==> src/rtl/pipe_addsub.sv <==
`default_nettype none
// ============================================================================
// pipe_addsub : pipelined signed adder/subtractor, one SEG-bit ripple segment
//               per stage, valid/ready flow control and optional saturation.
// Rev 1.0
// ============================================================================
module pipe_addsub #(
   parameter int WIDTH = 16,
   parameter int SEG   = 4,
   parameter int SAT   = 0
) (
   input  logic             clk,
   input  logic             rst_n,
   input  logic             in_valid,
   output logic             in_ready,
   input  logic [WIDTH-1:0] a,
   input  logic [WIDTH-1:0] b,
   input  logic             cin,
   input  logic             sub,
   output logic             out_valid,
   input  logic             out_ready,
   output logic [WIDTH-1:0] sum,
   output logic             cout,
   output logic             ovf
);

   localparam int STAGES = WIDTH / SEG;
   localparam int LAST   = STAGES - 1;

   localparam logic [WIDTH-1:0] c_max_pos = {1'b0, {(WIDTH-1){1'b1}}};
   localparam logic [WIDTH-1:0] c_min_neg = {1'b1, {(WIDTH-1){1'b0}}};

   logic [STAGES-1:0] w_valid;
   logic [STAGES-1:0] w_load;
   logic              w_all_full;
   logic [WIDTH-1:0]  w_a_q  [STAGES];
   logic [WIDTH-1:0]  w_b_q  [STAGES];
   logic [WIDTH-1:0]  w_s_q  [STAGES];
   logic              w_c_q  [STAGES];
   logic              w_cm_q [STAGES];

   // A stage can load whenever any stage at or below it is empty, so bubbles
   // collapse even while the output is stalled.
   always_comb begin
      w_load     = '0;
      w_all_full = 1'b1;
      for (int k = 0; k < STAGES; k++) begin
         w_all_full = 1'b1;
         for (int j = k; j < STAGES; j++) begin
            w_all_full = w_all_full & w_valid[j];
         end
         w_load[k] = out_ready | ~w_all_full;
      end
   end

   for (genvar k = 0; k < STAGES; k++) begin : g_stage
      logic             w_up_v;
      logic [WIDTH-1:0] w_a_in;
      logic [WIDTH-1:0] w_b_in;
      logic [WIDTH-1:0] w_s_in;
      logic             w_c_in;
      logic [WIDTH-1:0] w_s_nxt;
      logic             w_c_nxt;
      logic             w_cm_nxt;
      logic             w_carry;
      logic             r_vld;
      logic [WIDTH-1:0] r_a;
      logic [WIDTH-1:0] r_b;
      logic [WIDTH-1:0] r_s;
      logic             r_c;
      logic             r_cm;

      if (k == 0) begin : g_first
         assign w_up_v = in_valid;
         assign w_a_in = a;
         assign w_b_in = sub ? ~b : b;
         assign w_c_in = sub ? ~cin : cin;
         assign w_s_in = '0;
      end else begin : g_next
         assign w_up_v = w_valid[k-1];
         assign w_a_in = w_a_q[k-1];
         assign w_b_in = w_b_q[k-1];
         assign w_c_in = w_c_q[k-1];
         assign w_s_in = w_s_q[k-1];
      end

      always_comb begin
         w_s_nxt  = w_s_in;
         w_carry  = w_c_in;
         w_cm_nxt = w_c_in;
         for (int i = k*SEG; i < (k+1)*SEG; i++) begin
            w_cm_nxt   = w_carry;
            w_s_nxt[i] = w_a_in[i] ^ w_b_in[i] ^ w_carry;
            w_carry    = (w_a_in[i] & w_b_in[i]) | (w_carry & (w_a_in[i] ^ w_b_in[i]));
         end
         w_c_nxt = w_carry;
      end

      always_ff @(posedge clk or negedge rst_n) begin
         if (!rst_n) begin
            r_vld <= 1'b0;
            r_a   <= '0;
            r_b   <= '0;
            r_s   <= '0;
            r_c   <= 1'b0;
            r_cm  <= 1'b0;
         end else if (w_load[k]) begin
            r_vld <= w_up_v;
            if (w_up_v) begin
               r_a  <= w_a_in;
               r_b  <= w_b_in;
               r_s  <= w_s_nxt;
               r_c  <= w_c_nxt;
               r_cm <= w_cm_nxt;
            end
         end
      end

      assign w_valid[k] = r_vld;
      assign w_a_q[k]   = r_a;
      assign w_b_q[k]   = r_b;
      assign w_s_q[k]   = r_s;
      assign w_c_q[k]   = r_c;
      assign w_cm_q[k]  = r_cm;
   end

   // Operand bits already consumed and the last stage's copies have no reader.
   logic w_unused_ok;
   assign w_unused_ok = ^{w_a_q[LAST], w_b_q[LAST]};

   assign in_ready  = w_load[0];
   assign out_valid = w_valid[LAST];
   assign cout      = w_c_q[LAST];
   assign ovf       = w_cm_q[LAST] ^ w_c_q[LAST];

   // On overflow the wrapped sign is opposite to A, so it selects the clamp.
   assign sum = ((SAT != 0) && ovf) ? (w_s_q[LAST][WIDTH-1] ? c_max_pos : c_min_neg)
                                    : w_s_q[LAST];

endmodule
`default_nettype wire

==> config.mk <==
export PLATFORM = ihp-sg13g2
export DESIGN_NAME = pipe_addsub
export DESIGN_NICKNAME = d
export VERILOG_FILES = /design/src/rtl/pipe_addsub.sv
export SDC_FILE = /design/constraint.sdc
export NUM_CORES = 1
export LEC_CHECK = 0
export ABC_AREA = 1
export BUFFER_PORTS_ARGS = -buffer_cell sg13g2_buf_2
export CORE_MARGIN = 20
export CORE_UTILIZATION = 52
export DETAILED_ROUTE_END_ITERATION = 8
export HOLD_SLACK_MARGIN = 0.15
export PLACE_DENSITY = 0.78
export SYNTH_ARGS = -nofsm -noshare
export SYNTH_HDL_FRONTEND = slang
export SYNTH_SLANG_ARGS = --single-unit
==> constraint.sdc <==
create_clock -name clk -period 1.2 [get_ports clk]
set_clock_uncertainty 0.15 [all_clocks]
set_input_delay 0.24 -clock clk [delete_from_list [all_inputs] [get_ports clk]]
set_output_delay 0.24 -clock clk [all_outputs]
set_load 0.02 [all_outputs]
Word level (Yosys, flattened, before mapping)
Cells that the tools add are included.
{ "totals": {"ff_bits": 145, "in_bits": 38, "out_inout_bits": 20, "word_cells": 122} }
{ "classes": {"muxes": 2, "bitwise_logic": 97, "n_reduce_logical": 4} }
{ "ops": {"columns": ["cell", "count"], "rows": [
  ["bitwise AND 1 bit", 38],
  ["XOR 1 bit", 33],
  ["OR 1 bit", 20],
  ["2-to-1 mux 16 bit", 1],
  ["NOT 16 bit", 1],
  ["AND reduction 2 bit", 4],
  ["NOT 1 bit", 5],
  ["2-to-1 mux 1 bit", 1]
]} }

Longest topological paths before layout
Gate-level depths: netlist (run 1).
{ "logic_depth": {"word_depth": 11, "mapped_depth": 11, "ltp_nobuf": 11} }

Least setup slack after synthesis (run 1)
No wires, ideal clock.
{ "synth_path": {"kind": "input port to flip-flop", "from": "input port out_ready", "to": "register g_stage[0].r_a[6]", "setup_ns": 0.122, "t_arrival_ns": 0.981, "t_required_ns": 0.928, "slack_ns": -0.052, "path_stages": 8, "path_buffers": 1, "path_cell_list": "nand2b_2 nor2_2 inv_1 nor2_2 nand2_2 nand2_2 buf_8 mux2_1"} }
{ "synth_via": {"elab_chain_cells": 2} }
{ "synth_lines": {"columns": ["item", "line", "rtl"], "rows": [
  ["start, declared", "21", "input logic out_ready,"],
  ["OR 1 bit", "52", "w_load[k] = out_ready | ~w_all_full;"],
  ["via in_ready", "15", "output logic in_ready,"],
  ["AND reduction 2 bit (no source line)", null, null],
  ["end signal, assigned", "110", "r_a <= w_a_in;"],
  ["end, declared", "67", "logic [WIDTH-1:0] r_a;"]
]} }
The timed path passes the listed nets, and every way through them passes these cells.
A chain may end at the register's enable or synchronous reset.

Final worst setup path (run 1)
{ "layout_path": {"from": "register g_stage[3].r_vld (netlist: out_valid)", "to": "output port in_ready"} }
{ "layout_via": {"elab_chain_cells": 3} }
{ "layout_lines": {"columns": ["item", "line", "rtl"], "rows": [
  ["start, declared", "66", "logic r_vld;"],
  ["start signal, assigned", "108", "r_vld <= w_up_v;"],
  ["bitwise AND 1 bit", "50", "w_all_full = w_all_full & w_valid[j];"],
  ["NOT 1 bit", "52", null],
  ["OR 1 bit", "52", null],
  ["end, declared", "15", null]
]} }
No other way between the ends.

==> results of run 1 <==
[cell families (layout without fill, tap and decap cells)]
logic type / after synthesis / in the layout / synth area share
flip-flops: 97 / 97 / 0.604
multiplexers: 28 / 28 / 0.0645
AO/OA/AOI/OAI: 71 / 71 / 0.0834
XOR/XNOR: 44 / 44 / 0.0811
AND/OR/NAND/NOR: 125 / 125 / 0.122
buffers and inverters: 47 / 259 / 0.0454
[cell usage after synthesis]
| library cell | count |
|---|---|
| xnor2_1 | 26 |
| nand2b_1 | 1 |
| nand3_1 | 5 |
| buf_2 | 3 |
| nor2_2 | 3 |
| inv_1 | 30 |
| nand2_2 | 4 |
| mux2_1 | 28 |
| xor2_1 | 18 |
| dfrbpq_1 | 97 |
| a21o_1 | 2 |
| inv_2 | 1 |
| nor2_1 | 37 |
| o21ai_1 | 35 |
| nand2_1 | 71 |
| a21oi_1 | 33 |
| nor2b_1 | 2 |
| a21oi_2 | 1 |
| buf_1 | 9 |
| buf_8 | 4 |
| nand3b_1 | 1 |
| nand2b_2 | 1 |
[cell type report]
cell class | count | area, um2
multi-input combinational | 268 | 3000
clock inverter | 15 | 81.6
sequential | 97 | 4770
clock buffer | 17 | 392
inverter | 31 | 183
timing repair buffer | 196 | 2580
fill | 543 | 3400
[report_power, final]
part           total [mW]  switching [mW]  internal, mW
registers            6.32           0.438          5.88
logic                3.17            1.48          1.69
clock network        1.85           0.808          1.04
total                11.3            2.72          8.62
[critical path, stage by stage, from the launching register on]
cell	delay, ns
dfrbpq_2	0.19
nand2b_2	0.05
nor2_2	0.08
inv_2	0.06
nor2_2	0.09
nand2_2	0.08
buf_2	0.10
buf_8	0.08
[per-stage QoR]
step | setup slack, ns | hold slack [ns] | setup TNS [ns]
final | -0.256 | 0.147 | -5.83
after global placement | -0.150 | 0.128 | -4.31
after floorplan | -0.0399 | 0.118 | -0.628
after CTS | -0.222 | 0.152 | -4.69
after detailed placement | -0.179 | 0.133 | -5.38
after global routing | -0.325 | 0.157 | -9.22
[layer usage]
metal / share of wire / up-vias
Metal2: 0.58 / 1463
Metal1: - / 1829
Metal5: 0 / -
Metal3: 0.39 / 71
Metal4: 0.031 / 0
[registers in the layout (all words and copies together) (netlist names)]
register / flops
sum: 16
cout: 1
g_stage.r_c: 3
out_valid: 1
g_stage.r_a: 24
g_stage.r_cm: 1
g_stage.r_b: 24
g_stage.r_vld: 3
g_stage.r_s: 24
[worst min-delay path by stage]
stage,start,to,depth (start not counted)
floorplan,g_stage[0].r_s[1],g_stage[1].r_s[1],2
global placement,g_stage[0].r_a[15],g_stage[1].r_a[15],2
detailed placement,g_stage[1].r_a[13],g_stage[2].r_a[13],2
CTS,g_stage[0].r_b[11],g_stage[0].r_b[11],2
global route,g_stage[0].r_b[12],g_stage[0].r_b[12],2
finish,g_stage[0].r_b[12],g_stage[0].r_b[12],2
[repair_timing]
action                                  in CTS  in global routing
endpoints found under the setup margin       5                 64
endpoints found under the hold margin       44                  0
resized for setup                           33                 81
setup buffers                               22                 14
pin swaps                                    7                 16
hold buffers                                42                  0
==> impl_metrics.py, run 1 <==
metrics = {
    "global_route": {
        "grt_use_total": 0.0678,
        "grt_util_metal4": 0.000689,
        "grt_pass1_wl_um": 20600,
        "grt_max_degree": 17,
        "antenna_found_initial": 0,
        "gr-usage-metal3": 0.100,
        "grtUsagemetal2": 0.180,
        "overflow": 0,
        "busiest_layer": "Metal2",
        "grt_pass1_vias": 3388,
    },
    "worst_setup_path": {
        "critPathLaunchType": "flip-flop",
        "crit_path_end_kind": "primary output",
        "rrSetupSlack_ns": -0.21,
        "worstReg2RegStart": "out_valid",
        "crit_fanout": 2,
        "reg2reg_depth": 13,
        "criticalPathCategory": "reg -> out",
        "startpoint": "out_valid",
        "worstReg2RegEnd": "g_stage[0].r_s[1]",
        "arrival_ns": 1.07,
        "critPathRequiredTime_ns": 0.81,
        "crit_end": "in_ready",
    },
    "floorplanning": {
        "taps": 0,
        "start_util": 0.547,
        "chipHeight_um": 163,
        "rows": 31,
        "io_pins": 58,
        "die-area_mm2": 0.0266,
        "core_area_mm2": 0.0144,
        "dieWidth_um": 163,
    },
    "synthesis": {
        "yosysSeqAreaShare": 0.604,
        "syn_avg_cell_area_um2": 19.1,
        "postSynthCellCount": 412,
        "synth_area_leaders": "dfrbpq_1 60%, nand2_1 6.5%, mux2_1 6.5%, xnor2_1 4.8%, o21ai_1 4.0%",
        "synth.top_cell.area_share": 0.604,
        "syn-cell-area_mm2": 0.00787,
        "yosys_warnings": 1,
        "synth_area_leader_cell": "dfrbpq_1",
        "ys_seq_elements": 97,
        "syn_nets": 450,
        "yosysUniqueCellTypes": 22,
    },
    "drt": {
        "avgRoutedWirePerCell_um": 22.8,
        "metal4_length_um": 445,
        "drtPass1Iterations": 4,
        "drtAntennaViolNets": 0,
        "wl_metal2_um": 8250,
        "initialDrtViolationCount": 152,
        "drt_wl_total_um": 14200,
        "drcViolationCount": 0,
        "via_count": 3363,
        "route.metal3.wl_um": 5500,
        "via_per_inst": 5.39,
    },
    "clock_network": {
        "clk_pin_slew_ns": 0.04,
        "clock_latency_ns": 0.34,
        "numClockSinks": 97,
        "htreeDepth": 4,
        "cts_buffers": 17,
        "cts_tree": "built",
        "cts_buffer_depth": 2,
        "cts_root_buf": "buf_4",
    },
    "timing": {
        "final.min_clock_period_ns": 1.46,
        "drv_fanout": 1,
        "max_slew.worst_pin.slew_ns": 0.207,
        "slew_headroom": 0.918,
        "fmax_ghz": 0.687,
        "fin_crit_sh": 1.21,
        "rsz0062_at_grt": "yes",
        "finalSetupViolCount": 56,
        "setup_ws_ns": -0.256,
        "hold_viol_final": 0,
        "report.final.slew_viol_count": 0,
    },
    "finish": {
        "final_cells": 624,
        "utilization": 0.764,
        "diodes": 0,
        "mostFrequentLayoutCell": "dfrbpq_1",
        "final_cell_mix": "89 x dfrbpq_1, 77 x buf_2, 46 x buf_1",
        "design_area_mm2": 0.0110,
        "nets": 649,
        "drive_above_1_share": 0.324,
        "area_growth_pct": 39.7,
    },
    "placed_design": {
        "port-buffer-count": 57,
        "dp.cells": 531,
        "gp_congestion": 0.514,
        "place_hpwl_um": 9120,
        "placed_area_mm2": 0.00900,
    },
    "outcome": {
        "violations": "fanout limit, setup timing",
        "status": "complete, but fails checks",
    },
    "power_and_ir_drop": {
        "total_power_mw": 11.3,
        "leakage_nw": 323,
        "p_per_area_mw_per_mm2": 1030,
        "peakVddDrop_v": 0.0265,
    },
    "min_path": {
        "min_path_type": "reg -> reg",
    },
    "job": {
        "maxCapViolations": 0,
    },
}
(Power assumes the default switching activity.)
==> run 2: changes to the inputs <==
--- a/config.mk
+++ b/config.mk
@@ -7,11 +7,13 @@
 export LEC_CHECK = 0
 export ABC_AREA = 1
 export BUFFER_PORTS_ARGS = -buffer_cell sg13g2_buf_2
+export CORE_ASPECT_RATIO = 0.75
 export CORE_MARGIN = 20
 export CORE_UTILIZATION = 52
 export DETAILED_ROUTE_END_ITERATION = 8
 export HOLD_SLACK_MARGIN = 0.15
 export PLACE_DENSITY = 0.78
+export RECOVER_POWER = 50
 export SYNTH_ARGS = -nofsm -noshare
 export SYNTH_HDL_FRONTEND = slang
 export SYNTH_SLANG_ARGS = --single-unit
==> impl_metrics.py, run 2 (synthesized netlist as in run 1, its figures left out) <==
metrics = {
    "timing": {
        "slew_headroom": 0.899,
        "report.final.slew_viol_count": 0,
        "max_slew.worst_pin.slew_ns": 0.252,
        "rsz0062_at_grt": "yes",
        "drv_fanout": 1,
        "final.min_clock_period_ns": 1.41,
        "fin_crit_sh": 1.17,
        "setup_ws_ns": -0.207,
        "finalSetupViolCount": 79,
        "hold_viol_final": 0,
        "fmax_ghz": 0.711,
        "holdWs_ns": 0.145,
    },
    "worst_setup_path": {
        "crit_path_top_delay_cell": "dfrbpq_2",
        "critPathRequiredTime_ns": 1.21,
        "crit_chain": "nand2b_2 -> nor2_2 -> inv_2 -> nor2_2 -> nand2_2 -> buf_1 -> buf_2 -> nand2_2 -> buf_8 -> buf_1 -> nand2_1 -> o21ai_1",
        "arrival_ns": 1.42,
        "crit_fanout": 8,
        "critPathLaunchType": "flip-flop",
        "crit_buf_inv": 5,
        "crit_path_end_kind": "flip-flop",
        "cpPeakStageDelay_ns": 0.19,
        "path_delay_family": "simple AND/OR/NAND/NOR gates",
        "criticalPathCategory": "reg -> reg",
    },
    "placed_design": {
        "port-buffer-count": 57,
        "dp.cells": 531,
        "gp_congestion": 0.497,
        "place_hpwl_um": 9480,
        "placed_area_mm2": 0.00908,
    },
    "power_and_ir_drop": {
        "p_per_area_mw_per_mm2": 1110,
        "peakVddDrop_v": 0.0109,
        "leakage_nw": 317,
    },
    "finish": {
        "final_cells": 629,
        "fillers": 526,
        "area_growth_pct": 44.0,
        "reg_top3": "g_stage.r_a (24), g_stage.r_b (24), g_stage.r_s (24)",
        "mostFrequentLayoutCell": "dfrbpq_1",
        "regArea_mm2": 0.00476,
        "final_cell_mix": "90 x dfrbpq_1, 73 x buf_2, 55 x buf_1",
        "drive_above_1_share": 0.291,
        "design_area_mm2": 0.0113,
        "multi_input_area_mm2": 0.00295,
        "diodes": 0,
        "nets": 654,
    },
    "outcome": {
        "status": "complete, but fails checks",
        "violations": "fanout limit, setup timing",
    },
    "global_route": {
        "overflow": 0,
        "grt_max_degree": 17,
        "antenna_found_initial": 0,
        "grt_pass1_wl_um": 20800,
        "grt_use_total": 0.0680,
        "grt_pass1_vias": 3397,
    },
    "clock_network": {
        "cts_buffer_depth": 2,
        "clk_pin_slew_ns": 0.03,
        "clock_latency_ns": 0.30,
        "cts_tree": "built",
        "htreeDepth": 4,
        "cts_root_buf": "buf_8",
        "cts_buffers": 17,
        "numClockSinks": 97,
    },
    "floorplanning": {
        "rows": 27,
        "start_util": 0.545,
        "die-area_mm2": 0.0267,
        "taps": 0,
        "chipHeight_um": 147,
        "dieWidth_um": 182,
        "core_area_mm2": 0.0145,
        "io_pins": 58,
    },
    "drt": {
        "via_per_inst": 5.33,
        "drtAntennaViolNets": 0,
        "drtPass1Iterations": 4,
        "initialDrtViolationCount": 157,
        "drcViolationCount": 0,
        "avgRoutedWirePerCell_um": 23.1,
        "via_count": 3352,
        "drt_wl_total_um": 14500,
    },
    "min_path": {
        "min_path_type": "reg -> reg",
    },
    "job": {
        "maxCapViolations": 0,
    },
}
==> run 2: cell types whose count changed in the layout (fill, tap and decap cells not counted), moves of 4 or more <==
cell and delta:
buf_16 +16, buf_8 -15, buf_1 +9, nand2_1 +9, nand2_2 -9, buf_4 -5
dlygate4sd3_1 +5, buf_2 -4
==> run 2: worst min-delay path, stage by stage, from the launching register on <==
cell	delay, ns
dfrbpq_1	0.16
inv_1	0.04
a21oi_1	0.05
==> run 2: report_power, final <==
group	total [mW]	internal, mW	switching (mW)
logic	3.21	1.73	1.48
registers	6.33	5.89	0.443
clock network	3.02	2.03	0.986
total	12.6	9.65	2.91
==> run 2: what timing repair did <==
action	CTS	global route
gates resized for setup	19	68
hold buffers	40	6
gates cloned	0	0
setup buffers	7	13
pin swaps	4	13
setup endpoints to repair	16	63
hold endpoints to repair	34	6
==> run 2: layer usage <==
metal	up-vias	routed length, um	global-route usage
Metal1	1839	-	-
Metal2	1468	8290	0.168
Metal3	45	5990	0.111
Metal4	0	226	0
Metal5	-	0	0
==> run 2: cell type report <==
cell class                      count  area share
Multi-Input combinational cell    268       0.261
Inverter                           31      0.0152
Clock buffer                       17      0.0661
Clock inverter                     15     0.00720
Sequential cell                    97       0.420
Timing Repair Buffer              201       0.231
==> run 2: worst paths after layout <==
| path | start | to | slack, ns | depth (start not counted) |
|---|---|---|---|---|
| setup / recovery | out_valid | g_stage[0].r_b[9] | -0.21 | 12 |
| hold / removal | g_stage[1].r_s[2] | g_stage[2].r_s[2] | 0.14 | 2 |
| setup reg to reg | out_valid | g_stage[0].r_b[9] | -0.21 | 12 |
| hold reg to reg | g_stage[1].r_s[2] | g_stage[2].r_s[2] | 0.14 | 2 |
| max in group asynchronous | rst_n | g_stage[0].r_a[6] | -0.03 | 4 |
| min in group asynchronous | rst_n | g_stage[1].r_a[9] | 0.52 | 2 |
==> run 2: through the flow <==
stage | utilization | total power [mW] | worst slack, ns | TNS, ns
after floorplan | - | 7.84 | -0.0399 | -0.628
after global placement | 0.628 | 8.76 | -0.128 | -5.01
after detailed placement | 0.628 | 8.87 | -0.181 | -6.32
after CTS | 0.743 | 12.1 | -0.202 | -1.51
after global routing | 0.784 | 13.1 | -0.324 | -13.32
final | 0.784 | 12.6 | -0.207 | -5.39
==> run 3: changes to the inputs <==
--- a/config.mk
+++ b/config.mk
@@ -5,7 +5,6 @@
 export SDC_FILE = /design/constraint.sdc
 export NUM_CORES = 1
 export LEC_CHECK = 0
-export ABC_AREA = 1
 export BUFFER_PORTS_ARGS = -buffer_cell sg13g2_buf_2
 export CORE_ASPECT_RATIO = 0.75
 export CORE_MARGIN = 20
==> impl_metrics.py, run 3 <==
metrics = {
    "power_and_ir_drop": {
        "clkPwrFrac": 0.252,
        "p_per_area_mw_per_mm2": 1090,
        "swShare": 0.218,
        "pwr-share-seq": 0.523,
        "p_int_mw": 9.37,
        "leakage_nw": 346,
        "peakVddDrop_v": 0.0327,
        "power.switching_mw": 2.62,
        "pwr-share-comb": 0.225,
    },
    "timing": {
        "slew_headroom": 0.909,
        "max_slew.worst_pin.slew_ns": 0.228,
        "fmax_ghz": 0.729,
        "report.final.slew_viol_count": 0,
        "hold_viol_final": 0,
        "tns_ns": -6.57,
        "fin_crit_sh": 1.14,
        "rsz0062_at_grt": "yes",
        "final.min_clock_period_ns": 1.37,
        "setup_ws_ns": -0.172,
        "drv_fanout": 1,
        "finalSetupViolCount": 96,
    },
    "synthesis": {
        "synth_ff_type": "dfrbpq_1",
        "synthTopCellsByCount": "97 x dfrbpq_1, 56 x mux2_1, 43 x o21ai_1",
        "postSynthCellCount": 373,
        "ys_seq_elements": 97,
        "syn_avg_cell_area_um2": 21.6,
        "yosysUniqueCellTypes": 29,
        "syn_nets": 411,
        "synth_area_leaders": "dfrbpq_1 59%, mux2_1 13%, xnor2_1 5.8%, o21ai_1 4.8%, nand2_1 3.5%",
        "synth.top_cell.area_share": 0.589,
        "syn-cell-area_mm2": 0.00807,
        "yosysMostFrequentCell": "dfrbpq_1",
        "synth_area_leader_cell": "dfrbpq_1",
        "yosys_warnings": 1,
        "yosysSeqAreaShare": 0.589,
    },
    "floorplanning": {
        "dieWidth_um": 184,
        "rows": 27,
        "start_util": 0.551,
        "io_pins": 58,
        "chipHeight_um": 148,
        "core_area_mm2": 0.0146,
        "taps": 0,
        "die-area_mm2": 0.0272,
    },
    "worst_setup_path": {
        "startpoint": "out_valid",
        "critPathLaunchType": "flip-flop",
        "crit_path_end_kind": "flip-flop",
        "criticalPathCategory": "reg -> reg",
        "critPathRequiredTime_ns": 1.23,
        "cpPeakStageDelay_ns": 0.18,
        "crit_path_top_delay_cell": "dfrbpq_2",
        "crit_fanout": 6,
        "worstReg2RegStart": "out_valid",
        "crit_chain": "nor2b_2 -> buf_1 -> buf_2 -> nand3_1 -> and2_2 -> buf_4 -> mux2_1",
        "arrival_ns": 1.40,
    },
    "outcome": {
        "violations": "fanout limit, setup timing",
        "status": "complete, but fails checks",
    },
    "finish": {
        "diodes": 0,
        "final_cell_mix": "90 x dfrbpq_1, 69 x buf_2, 56 x mux2_1",
        "nets": 592,
        "mostFrequentLayoutCell": "dfrbpq_1",
        "area_growth_pct": 35.7,
        "reg_top3": "g_stage.r_a (24), g_stage.r_b (24), g_stage.r_s (24)",
        "drive_above_1_share": 0.261,
        "final_cells": 567,
    },
    "global_route": {
        "grt_use_total": 0.0682,
        "grt_pass1_vias": 3343,
        "grt_max_degree": 17,
        "grt_pass1_wl_um": 21000,
        "overflow": 0,
        "antenna_found_initial": 0,
    },
    "clock_network": {
        "cts_buffers": 17,
        "clk_pin_slew_ns": 0.03,
        "cts_root_buf": "buf_8",
        "clock_latency_ns": 0.30,
        "htreeDepth": 4,
        "cts_buffer_depth": 2,
        "cts_tree": "built",
        "numClockSinks": 97,
    },
    "drt": {
        "avgRoutedWirePerCell_um": 24.5,
        "metal4_length_um": 157,
        "drtPass1Iterations": 4,
        "initialDrtViolationCount": 182,
        "wl_metal2_um": 7620,
        "drtAntennaViolNets": 0,
        "via_per_inst": 5.52,
        "drt_wl_total_um": 13900,
        "via_count": 3131,
        "route.metal3.wl_um": 6100,
        "drcViolationCount": 0,
    },
    "placed_design": {
        "place_hpwl_um": 9350,
        "dp.cells": 474,
        "pre_cts_ws_ns": -0.112,
        "gp_congestion": 0.511,
        "port-buffer-count": 57,
    },
    "min_path": {
        "min_path_type": "reg -> reg",
        "hp-start": "g_stage[0].r_s[2]",
    },
    "job": {
        "maxCapViolations": 0,
    },
}
-- run 3: changes by cell type after synthesis, moves of 8 or more --
cell	delta
nand2_1	-32
mux2_1	+28
nor2_1	-27
a21oi_1	-24
inv_1	-21
and2_1	+9
nand2b_1	+9
o21ai_1	+8
-- run 3: layout make-up --
| type | instances | area (um2) |
|---|---|---|
| sequential | 97 | 4760 |
| clock inverter | 15 | 81.6 |
| clock buffer | 17 | 749 |
| inverter | 9 | 49.0 |
| timing repair buffer | 179 | 2190 |
| fill | 547 | 3700 |
| multi-input combinational | 250 | 3120 |
-- run 3: worst paths after layout --
kind	cells after the start	slack (ns)	to
worst min-delay path	2	0.14	g_stage[0].r_s[2]
max in group asynchronous	5	-0.11	g_stage[1].r_s[4]
min in group asynchronous	3	0.64	sum[13]
worst max-delay path	7	-0.17	g_stage[1].r_a[12]
worst min register to register	2	0.14	g_stage[0].r_s[2]
worst max register to register	7	-0.17	g_stage[1].r_a[12]
-- run 3: through the flow --
stage | area, um2 | total power, mW | util | hold slack, ns
final | 11000 | 12.0 | 0.748 | 0.142
after global placement | 8910 | 8.37 | 0.608 | 0.120
after detailed placement | 8920 | 8.46 | 0.609 | 0.125
after floorplan | 8070 | 7.67 | - | 0.112
after global routing | 11000 | 12.5 | 0.748 | 0.163
after CTS | 10700 | 11.8 | 0.730 | 0.152
-- run 3: repair_timing --
item	CTS	global route
gates resized for setup	24	42
hold buffers	44	0
setup buffers	34	9
pin swaps	6	21
hold endpoints to repair	40	0
endpoints found under the setup margin	19	100
cloned	0	0
-- run 3: worst max-delay path: cells and delay by family (launching register included) --
family                 cells  cell delay, ns
buffers and inverters      3            0.31
muxes                      1            0.14
and+or+nand+nor            3            0.46
DFF                        1            0.18
-- run 3: cell families after synthesis --
family / Yosys count / synth area share
muxes: 60 / 0.136
buffers and inverters: 26 / 0.0384
AOI/OAI and AO/OA: 57 / 0.0668
xor gates and xnor gates: 44 / 0.0791
DFF: 97 / 0.589
and+or+nand+nor: 89 / 0.0913
-- run 3: layer usage --
metal,global-route usage,vias to the layer above,part of all wire
Metal3,0.111,36,0.44
Metal4,0,0,0.011
Metal5,0,-,0
Metal2,0.169,1373,0.55
Metal1,-,1722,-
-- run 3: power by group through the flow --
stage,combinational (mW),clock [mW],sequential (mW)
2_1_floorplan,1.36,0,6.30
5_1_grt,2.91,3.17,6.38
4_1_cts,2.54,3.04,6.26
3_3_place_gp,2.11,0,6.26
3_5_place_dp,2.16,0,6.29
6_report,2.69,3.02,6.27
